### config.mk
export PLATFORM = ihp-sg13g2
export DESIGN_NAME = hps_peak_detect_flat
export DESIGN_NICKNAME = d
export VERILOG_FILES = /design/src/rtl/hps_pkg.sv /design/src/rtl/hps_peak_detect_if.sv /design/src/rtl/hps_peak_detect.sv /design/src/flat_wrapper.sv
export SDC_FILE = /design/constraint.sdc
export NUM_CORES = 1
export LEC_CHECK = 0
export BUFFER_PORTS_ARGS = -buffer_cell sg13g2_buf_4
export CAP_MARGIN = 30
export CORE_MARGIN = 24
export CORE_UTILIZATION = 55
export DETAILED_ROUTE_END_ITERATION = 7
export HOLD_SLACK_MARGIN = 0.05
export PLACE_DENSITY = 0.78
export SYNTH_ARGS = -nofsm -noshare
export SYNTH_HDL_FRONTEND = slang
export SYNTH_SLANG_ARGS = --single-unit
### constraint.sdc
create_clock -name clock -period 2.7 [get_ports clock]
set_input_delay 0.405 -clock clock [delete_from_list [all_inputs] [get_ports clock]]
set_output_delay 0.405 -clock clock [all_outputs]
set_load 0.05 [all_outputs]
### src/rtl/hps_pkg.sv
// Shared constants and state type for the HPS peak detector.
package hps_pkg;

    localparam int HPS_DATA_WIDTH = 24;
    localparam int HPS_NUM_BINS   = 512;
    localparam int HPS_MIN_BIN    = 4;

    // SCAN: consuming a frame. HOLD: presenting a result until accepted.
    typedef enum logic {
        SCAN = 1'b0,
        HOLD = 1'b1
    } hps_peak_state_t;

endpackage

### src/rtl/hps_peak_detect_if.sv
// Bin stream in, peak result out.
//
// Handshake rule for both channels: a transfer happens on a rising clock
// edge where valid && ready. Once the source raises valid, it keeps valid and
// its payload stable until that transfer. The sink may change ready at any
// time. Raising ready before valid does nothing.
interface hps_peak_detect_if #(
    parameter int DATA_WIDTH = 24,
    parameter int BIN_WIDTH  = 9
);

    logic                  s_valid;
    logic                  s_ready;
    logic [DATA_WIDTH-1:0] s_data;
    logic                  s_last;

    logic                  m_valid;
    logic                  m_ready;
    logic [BIN_WIDTH-1:0]  m_bin;
    logic [DATA_WIDTH-1:0] m_mag;
    logic                  m_voiced;
    logic                  m_overflow;

    // Upstream bin source plus downstream result consumer.
    modport master (
        output s_valid, s_data, s_last, m_ready,
        input  s_ready, m_valid, m_bin, m_mag, m_voiced, m_overflow
    );

    // The peak detector itself.
    modport slave (
        input  s_valid, s_data, s_last, m_ready,
        output s_ready, m_valid, m_bin, m_mag, m_voiced, m_overflow
    );

endinterface

### src/rtl/hps_peak_detect.sv
// Frame peak search over HPS product magnitudes with a voicing decision.
// The result is held until the pitch-shift control accepts it.
module hps_peak_detect
    import hps_pkg::*;
#(
    parameter int DATA_WIDTH = HPS_DATA_WIDTH,
    parameter int NUM_BINS   = HPS_NUM_BINS,
    parameter int MIN_BIN    = HPS_MIN_BIN,
    localparam int BIN_WIDTH = $clog2(NUM_BINS)
) (
    input  logic                  clock,
    input  logic                  reset_n,
    input  logic [DATA_WIDTH-1:0] threshold,
    hps_peak_detect_if.slave      bus,
    output hps_peak_state_t       fsm_state
);

    localparam logic [BIN_WIDTH-1:0] LAST_IDX = BIN_WIDTH'(NUM_BINS - 1);
    localparam logic [BIN_WIDTH-1:0] MIN_IDX  = BIN_WIDTH'(MIN_BIN);
    // A MIN_BIN at or beyond the frame size leaves no searchable bin.
    localparam bit MIN_OK = (MIN_BIN < NUM_BINS);

    hps_peak_state_t state, state_next;
    logic            s_ready_int, m_valid_int;

    // Per-frame search state.
    logic [BIN_WIDTH-1:0]  cnt;
    logic [DATA_WIDTH-1:0] best_mag;
    logic [BIN_WIDTH-1:0]  best_bin;
    logic                  seen_cand;
    logic                  ovf;
    logic                  started;
    logic [DATA_WIDTH-1:0] thr_q;

    // Held result.
    logic [BIN_WIDTH-1:0]  res_bin;
    logic [DATA_WIDTH-1:0] res_mag;
    logic                  res_voiced;
    logic                  res_ovf;

    logic                  accept;
    logic                  finish;
    logic                  handshake;
    logic                  at_end;
    logic                  candidate;
    logic                  take;
    logic [DATA_WIDTH-1:0] mag_next;
    logic [BIN_WIDTH-1:0]  bin_next;
    logic                  cand_next;
    logic                  ovf_next;
    logic [DATA_WIDTH-1:0] thr_eff;

    assign accept    = bus.s_valid && s_ready_int;
    assign finish    = accept && bus.s_last;
    assign handshake = m_valid_int && bus.m_ready;
    assign at_end    = (cnt == LAST_IDX);

    // Once a frame has run past the last bin, nothing more is compared.
    assign candidate = MIN_OK && (cnt >= MIN_IDX) && !ovf;
    // Strict compare: on a tie the earlier (lower) bin keeps the peak.
    assign take      = accept && candidate && (bus.s_data > best_mag);
    assign mag_next  = take ? bus.s_data : best_mag;
    assign bin_next  = take ? cnt : best_bin;
    assign cand_next = seen_cand || (accept && candidate);
    assign ovf_next  = ovf || (accept && at_end && !bus.s_last);
    // The threshold belongs to the frame's first beat; a one-beat frame
    // must see it the same cycle.
    assign thr_eff   = started ? thr_q : threshold;

    // FSM state register.
    always_ff @(posedge clock or negedge reset_n) begin
        if (!reset_n) begin
            state <= SCAN;
        end else begin
            state <= state_next;
        end
    end

    // FSM next state and handshake outputs.
    always_comb begin
        state_next  = state;
        s_ready_int = 1'b0;
        m_valid_int = 1'b0;
        case (state)
            SCAN: begin
                // Ready is masked while reset is held so upstream sees no
                // acceptance during reset.
                s_ready_int = reset_n;
                if (bus.s_valid && bus.s_last && reset_n) begin
                    state_next = HOLD;
                end
            end
            HOLD: begin
                m_valid_int = 1'b1;
                if (bus.m_ready) begin
                    state_next = SCAN;
                end
            end
            default: state_next = SCAN;
        endcase
    end

    // Bin counter, running best and overflow tracking; cleared after each
    // accepted result so the next frame starts clean.
    always_ff @(posedge clock or negedge reset_n) begin
        if (!reset_n) begin
            cnt       <= '0;
            best_mag  <= '0;
            best_bin  <= '0;
            seen_cand <= 1'b0;
            ovf       <= 1'b0;
            started   <= 1'b0;
            thr_q     <= '0;
        end else if (handshake) begin
            cnt       <= '0;
            best_mag  <= '0;
            best_bin  <= '0;
            seen_cand <= 1'b0;
            ovf       <= 1'b0;
            started   <= 1'b0;
        end else if (accept) begin
            if (!at_end) begin
                cnt <= cnt + 1'b1;
            end
            best_mag  <= mag_next;
            best_bin  <= bin_next;
            seen_cand <= cand_next;
            ovf       <= ovf_next;
            started   <= 1'b1;
            if (!started) begin
                thr_q <= threshold;
            end
        end
    end

    // Result capture on the last beat, including that beat's comparison.
    always_ff @(posedge clock or negedge reset_n) begin
        if (!reset_n) begin
            res_bin    <= '0;
            res_mag    <= '0;
            res_voiced <= 1'b0;
            res_ovf    <= 1'b0;
        end else if (finish) begin
            res_bin    <= bin_next;
            res_mag    <= mag_next;
            res_voiced <= cand_next && (mag_next >= thr_eff);
            res_ovf    <= ovf_next;
        end
    end

    assign bus.s_ready    = s_ready_int;
    assign bus.m_valid    = m_valid_int;
    assign bus.m_bin      = res_bin;
    assign bus.m_mag      = res_mag;
    assign bus.m_voiced   = res_voiced;
    assign bus.m_overflow = res_ovf;
    assign fsm_state      = state;

endmodule
### src/flat_wrapper.sv
// flat-port wrapper written by rule: the top's interface ports become plain ports
module hps_peak_detect_flat import hps_pkg::*;
#(
    parameter int DATA_WIDTH = HPS_DATA_WIDTH,
    parameter int NUM_BINS   = HPS_NUM_BINS,
    parameter int MIN_BIN    = HPS_MIN_BIN,
    localparam int BIN_WIDTH = $clog2(NUM_BINS)
)
  (clock, reset_n, threshold, fsm_state, bus_s_valid, bus_s_data, bus_s_last, bus_m_ready, bus_s_ready, bus_m_valid, bus_m_bin, bus_m_mag, bus_m_voiced, bus_m_overflow);
  hps_peak_detect_if #(.DATA_WIDTH(DATA_WIDTH)) bus_i ();
  input  logic clock;
  input  logic reset_n;
  input  logic [DATA_WIDTH-1:0] threshold;
  output hps_peak_state_t fsm_state;
  input wire logic [$bits(bus_i.s_valid)-1:0] bus_s_valid;
  input wire logic [$bits(bus_i.s_data)-1:0] bus_s_data;
  input wire logic [$bits(bus_i.s_last)-1:0] bus_s_last;
  input wire logic [$bits(bus_i.m_ready)-1:0] bus_m_ready;
  output wire logic [$bits(bus_i.s_ready)-1:0] bus_s_ready;
  output wire logic [$bits(bus_i.m_valid)-1:0] bus_m_valid;
  output wire logic [$bits(bus_i.m_bin)-1:0] bus_m_bin;
  output wire logic [$bits(bus_i.m_mag)-1:0] bus_m_mag;
  output wire logic [$bits(bus_i.m_voiced)-1:0] bus_m_voiced;
  output wire logic [$bits(bus_i.m_overflow)-1:0] bus_m_overflow;
  assign bus_i.s_valid = bus_s_valid;
  assign bus_i.s_data = bus_s_data;
  assign bus_i.s_last = bus_s_last;
  assign bus_i.m_ready = bus_m_ready;
  assign bus_s_ready = bus_i.s_ready;
  assign bus_m_valid = bus_i.m_valid;
  assign bus_m_bin = bus_i.m_bin;
  assign bus_m_mag = bus_i.m_mag;
  assign bus_m_voiced = bus_i.m_voiced;
  assign bus_m_overflow = bus_i.m_overflow;
  hps_peak_detect #(.DATA_WIDTH(DATA_WIDTH), .NUM_BINS(NUM_BINS), .MIN_BIN(MIN_BIN)) u_core (.clock(clock), .reset_n(reset_n), .threshold(threshold), .bus(bus_i), .fsm_state(fsm_state));
endmodule
==> results of run 1 <==
## cell usage in the layout, fill, tap and decap left out, types with 13 or more instances in the layout
cell type,netlist,routed
a21oi_1,98,98
a21o_1,13,13
inv_1,67,74
nand4_1,18,18
and2_1,35,35
buf_1,32,60
dfrbpq_1,105,105
o21ai_1,48,48
buf_16,0,16
a221oi_1,17,17
nor2_1,72,72
nand3_1,19,19
a22oi_1,33,33
buf_4,7,92
nand2_1,38,38
nand2b_1,14,14
xnor2_1,27,27
mux2_1,45,45
## worst reg2reg max path, delay by kind of cell, from the launching register on
family                 cells  stage delay [ns]
flip-flops                 1             0.22
AO/OA/AOI/OAI              6             1.02
buffers and inverters      2             0.31
AND/OR/NAND/NOR            5             0.83
## state kept, by name, indices dropped and copies added, names as in the netlist
signal / count
u_core.best_bin: 9
u_core.best_mag: 24
u_core.bus.m_bin: 9
u_core.bus.m_mag: 24
u_core.bus.m_overflow: 1
u_core.bus.m_voiced: 1
u_core.cnt: 9
u_core.fsm_state: 1
u_core.ovf: 1
u_core.seen_cand: 1
u_core.started: 1
u_core.thr_q: 24
## power by group
part | switching, mW | internal, mW
registers | 0.292 | 2.82
clock network | 0.457 | 0.895
logic | 1.29 | 0.950
total | 2.04 | 4.67
## path summary, 6_finish.rpt
check | end | cells after the start
max | u_core.bus.m_voiced | 13
min | u_core.fsm_state | 2
max reg2reg | u_core.bus.m_voiced | 13
min reg2reg | u_core.thr_q[23] | 2
max in group asynchronous | u_core.thr_q[13] | 6
min in group asynchronous | u_core.best_bin[4] | 1
## metal layers
metal | wire length, µm | share of wire [%] | track usage [%]
Metal3 | 10800 | 41 | 13.3
Metal4 | 1970 | 7.6 | 0.724
Metal5 | 39 | 0.15 | 0
Metal2 | 13300 | 51 | 23.7
## logic make-up (layout without fill, tap and decap cells)
family                    count (synthesis)  in the layout
buffers and inverters                   131            252
xor gates and xnor gates                 33             33
AOI/OAI and AO/OA                       210            210
DFF                                     105            105
muxes                                    45             45
and+or+nand+nor                         254            254
## final cells by class
class | instances | area [µm²] | share of cell area (%)
Multi-Input combinational cell | 542 | 5710 | 41.2
Sequential cell | 105 | 5140 | 37.1
Timing Repair Buffer | 161 | 1870 | 13.5
Clock buffer | 17 | 749 | 5.40
Inverter | 67 | 365 | 2.63
Clock inverter | 7 | 38.1 | 0.275
## metrics by stage
step	setup slack, ns	util [%]	total power [mW]	hold WS [ns]
3_3_place_gp	0.115	62.0	5.25	0.271
3_5_place_dp	0.0744	62.0	5.34	0.277
2_1_floorplan	0.351	-	4.74	0.261
6_report	0.202	65.8	6.71	0.262
5_1_grt	0.00865	65.8	7.03	0.244
4_1_cts	0.294	65.8	6.72	0.229
==> flow_summary.yaml, run 1 <==
run_status:
  status: "complete, but fails checks"
  violations: "max-fanout violations"
place:
  gp_congestion: 0.513
  postPlaceCellArea_um2: 13100
  hpwl_um: 21100
  io_buffers: 90
  dp.cells: 875
sta:
  max_freq_mhz: 400
  fin_skew_ns: 0.00995
  finalWorstPathRequiredPeriod_ns: 2.50
  setup_viol_count_final: 0
  hold_violations: 0
  fin_crit_sh_pct: 92.5
  worst_slew_pin_slew_ns: 0.386
  slew_viol_final: 0
  rsz0062_at_grt: "no"
  setup_tns_ns: 0
  drv_fanout: 1
  relSlewSlack_pct: 84.6
final_layout:
  post-route-cell-area_um2: 13900
  fin_cells: 899
  syn2layout_area_growth_pct: 16.6
  layout.nets: 947
  final_layout_size_suffix_gt1_share_pct: 14.1
  antennaDiodeCount: 0
  nFillCells: 1048
route:
  wire_per_inst_um: 29.0
  num_vias: 6077
  drc: 0
  routed_wl_um: 26100
  via_per_inst: 6.76
  drt-pass1-iter-count: 5
  antenna_left: 0
  drtIter0Drc: 434
power:
  irDropWorstVdd_mv: 6.16
  p_leak_nw: 547
  p_per_area_nw_per_um2: 483
global_route:
  grt_pass1_vias: 6020
  grt_overflow: 0
  grt_antenna_before_repair: 0
  grt_pass1_wl_um: 40600
  grt_usage_pct: 9.11
  grt_start_max_net_pins: 17
clocking:
  root_buffer: "buf_8"
  hold_buffers: 0
  cts_tree: "built"
  clock_latency_ns: 0.30
  cts_buffers: 17
  path_clk_slew_ns: 0.03
  clock-sinks: 105
  cts_setup_buffers: 0
  ctsResizeCount: 0
  cts_max_level: 4
  cts_max_path_buffers: 2
logic_synthesis:
  synthTopCellsByArea: "dfrbpq_1 43%, a21oi_1 7.5%, mux2_1 6.9%"
  syn-num-nets: 831
  synth-xor-area-share_pct: 4.03
  synth_top_area_share_pct: 43.2
  syn_area_um2: 11900
  synth_seq_area_share_pct: 43.2
  ys.flop_type: "dfrbpq_1"
  ys_warn_count: 1
  synth_comb_area_leader: "simple AND/OR/NAND/NOR gates"
  synth-simple-area-share_pct: 19.4
  synth_top_cell_by_area: "dfrbpq_1"
  synth_cells: 778
  post_synth.cell_area_avg_um2: 15.3
  synth-compound-area-share_pct: 17.7
  synth_most_common_cell: "dfrbpq_1"
  ys_ff_latch: 105
  yosys-top-cells-count: "105 x dfrbpq_1, 98 x a21oi_1, 72 x nor2_1"
  synthMuxAreaShare_pct: 6.86
  ys_types: 34
setup_path:
  crit_fanout: 8
  end_kind: "flop"
  crit_required_ns: 2.87
  critPathKind: "reg -> reg"
  critPathMaxStageDelay_ns: 0.26
  crit_start: "u_core.best_mag[14]"
  critical_path.most_common_cell: "a221oi_1"
  path_buf_inv: 2
  reg2reg_slack_ns: 0.20
  path_cells: "inv_1, a221oi_1, nand2_1, a22oi_1, a21o_1, nand3_1, nand2_1, buf_1, o21ai_1, or3_1, a221oi_1, nor2b_1, a221oi_1"
  cp-start-kind: "flop"
  crit_family: "compound AO/OA/AOI/OAI gates"
  worst_ep_arrival_time_ns: 2.66
  cpMaxStageDelayCell: "a21o_1"
  r2r-start: "u_core.best_mag[14]"
floorplanning:
  die_y_um: 195
  die_w_um: 195
  die-area_um2: 38100
  start_util_pct: 56.4
  tap_cells: 0
  coreArea_um2: 21100
  rows: 38
  io_pins: 91
min_path:
  hold_path_class: "in -> reg"
  worstHoldStart: "bus_m_ready"
job:
  max_cap_viol_count: 0
Power figures use the tool's default switching activity.
==> run 2: changes to the inputs <==
==> constraint.sdc (replaced) <==
create_clock -name clock -period 2.7 [get_ports clock]
set_input_delay 0.81 -clock clock [delete_from_list [all_inputs] [get_ports clock]]
set_output_delay 0.81 -clock clock [all_outputs]
set_load 0.05 [all_outputs]
==> flow_summary.yaml, run 2 (synthesis results as in run 1) <==
setup_path:
  reg2reg_to: "u_core.bus.m_voiced"
  path_cells: "buf_4, xnor2_1, nand4_1, buf_4, nor4_2, buf_2, nand2b_1, nand3_1, buf_2, buf_4, nand3_1, a221oi_1, or3_1, a221oi_1, nor2b_1, a221oi_1"
  crit_fanout: 6
  crit_family: "simple AND/OR/NAND/NOR gates"
  worstSetupPathDepth: 16
  crit_required_ns: 2.87
  cpMaxStageDelayCell: "a221oi_1"
  critPathMaxStageDelay_ns: 0.21
  r2r-start: "u_core.best_mag[19]"
  critPathKind: "in -> reg"
  reg2reg_slack_ns: 0.41
  worst_r2r_path_depth: 14
  end_kind: "flop"
  worst_ep_arrival_time_ns: 2.74
  path_buf_inv: 5
  cp-start-kind: "primary input"
clocking:
  path_clk_slew_ns: 0.03
  cts_max_path_buffers: 2
  clock_latency_ns: 0.30
  hold_buffers: 0
  root_buffer: "buf_8"
  clock-sinks: 105
  cts_buffers: 17
  cts_max_level: 4
  cts_tree: "built"
final_layout:
  syn2layout_area_growth_pct: 24.0
  post-route-cell-area_um2: 14800
  fin_cells: 986
  antennaDiodeCount: 0
  nFillCells: 1008
  final_layout_size_suffix_gt1_share_pct: 15.8
  multi_input_area_um2: 5750
  final_common_cell: "buf_1"
  register_area_um2: 5140
  layout.nets: 1034
  mostFrequentLayoutCells: "123 x buf_1, 105 x dfrbpq_1, 98 x a21oi_1, 97 x buf_4, 74 x inv_1"
route:
  drt-pass1-iter-count: 4
  drc: 0
  drtIter0Drc: 509
  num_vias: 6407
  via_per_inst: 6.50
  routed_wl_um: 27200
  route.metal3.wl_um: 11200
  metal2Wirelength_um: 14100
  wire_per_inst_um: 27.6
  route.metal4.wl_um: 1920
  antenna_left: 0
sta:
  max_freq_mhz: 388
  hold_violations: 0
  fin_crit_sh_pct: 95.4
  relSlewSlack_pct: 87.5
  setup_viol_count_final: 0
  drv_fanout: 1
  slew_viol_final: 0
  worst_slew_pin_slew_ns: 0.313
  finalWorstPathRequiredPeriod_ns: 2.58
  fin_skew_ns: 0.00449
floorplanning:
  tap_cells: 0
  rows: 38
  io_pins: 91
  die-area_um2: 38100
  start_util_pct: 56.4
  die_y_um: 195
  die_w_um: 195
  coreArea_um2: 21100
place:
  dp.cells: 959
  hpwl_um: 21900
  gp_congestion: 0.504
  io_buffers: 90
  postPlaceCellArea_um2: 13900
power:
  switching_share_pct: 30.5
  irDropWorstVdd_mv: 6.80
  finalPower_mw: 6.93
  seq_power_share_pct: 45.0
  power_switching_mw: 2.11
  comb_power_share_pct: 35.4
  p_per_area_nw_per_um2: 469
  pwr-share-clk_pct: 19.6
  p_int_mw: 4.81
  p_leak_nw: 501
run_status:
  violations: "max-fanout violations"
  status: "complete, but fails checks"
min_path:
  hold_end: "u_core.thr_q[20]"
  hold_depth: 2
  hold_path_class: "reg -> reg"
  worstHoldStart: "u_core.thr_q[20]"
global_route:
  grt_pass1_vias: 6395
  grt_start_max_net_pins: 17
  grt_usage_pct: 9.58
  grt_pass1_wl_um: 42600
  grt_antenna_before_repair: 0
  grt_overflow: 0
job:
  max_cap_viol_count: 0
-- run 2: changes by cell type in the layout (fill, tap and decap cells not counted), moves of 3 or more --
cell | previous run | this run
buf_2 | 8 | 19
nor4_1 | 7 | 4
buf_1 | 60 | 123
buf_4 | 92 | 97
nor4_2 | 2 | 5
buf_8 | 2 | 9
-- run 2: cell type report --
| class | instances | share of cell area, % |
|---|---|---|
| Inverter | 67 | 2.47 |
| Multi-Input combinational cell | 542 | 39.0 |
| Clock inverter | 7 | 0.258 |
| Clock buffer | 17 | 5.08 |
| Sequential cell | 105 | 34.9 |
| Timing Repair Buffer | 248 | 18.3 |
-- run 2: what timing repair did --
action | CTS | global route
endpoints found under the setup margin | 0 | 1
gates resized for setup | 0 | 11
setup buffers | 0 | 3
-- run 2: power groups by stage --
stage,registers (mW),logic (mW),clock network [mW]
6_report,3.12,2.45,1.36
5_1_grt,3.16,2.66,1.44
4_1_cts,3.11,2.41,1.38
3_5_place_dp,3.13,2.39,0
3_3_place_gp,3.11,2.30,0
2_1_floorplan,3.26,1.48,0
-- run 2: how the worst max path moves through the flow --
stage                                      to  slack (ns)      startpoint
final                     u_core.bus.m_voiced        0.12  bus_s_data[13]
after global routing      u_core.bus.m_voiced       -0.02  bus_s_data[13]
after CTS                 u_core.bus.m_voiced         0.1  bus_s_data[19]
after detailed placement  u_core.bus.m_voiced       -0.17  bus_s_data[19]
after global placement    u_core.bus.m_voiced       -0.03  bus_s_data[19]
after floorplan           u_core.bus.m_voiced        0.13  bus_s_data[21]
-- run 2: per-layer routing --
metal   vias up  part of all wire [%]  global-route usage (%)
Metal1     3180                     -                       -
Metal2     2931                    52                    24.8
Metal3      290                    41                    13.8
Metal4        6                   7.0                    1.10
Metal5        -                 0.029                       0
-- run 2: worst reg2reg max path: stages (launching register included) --
cell and delay, ns:
dfrbpq_1 0.26, xnor2_1 0.15, nand4_1 0.14, buf_2 0.13
or2_1 0.11, or3_1 0.20, nor2_2 0.10, nor3_2 0.07
buf_1 0.10, o21ai_1 0.16, nand4_1 0.19, nor4_2 0.19
a221oi_1 0.12, nor2b_1 0.10, a221oi_1 0.12
-- run 2: stage by stage --
step                      setup slack, ns  setup TNS [ns]  hold WS, ns  util (%)
after global placement            -0.0317         -0.0317        0.272      65.7
after CTS                          0.0951               0        0.285      69.5
final                               0.124               0        0.288      69.9
after detailed placement           -0.172          -0.650        0.276      65.7
after global routing              -0.0188         -0.0188        0.302      69.9
after floorplan                     0.129               0        0.261         -
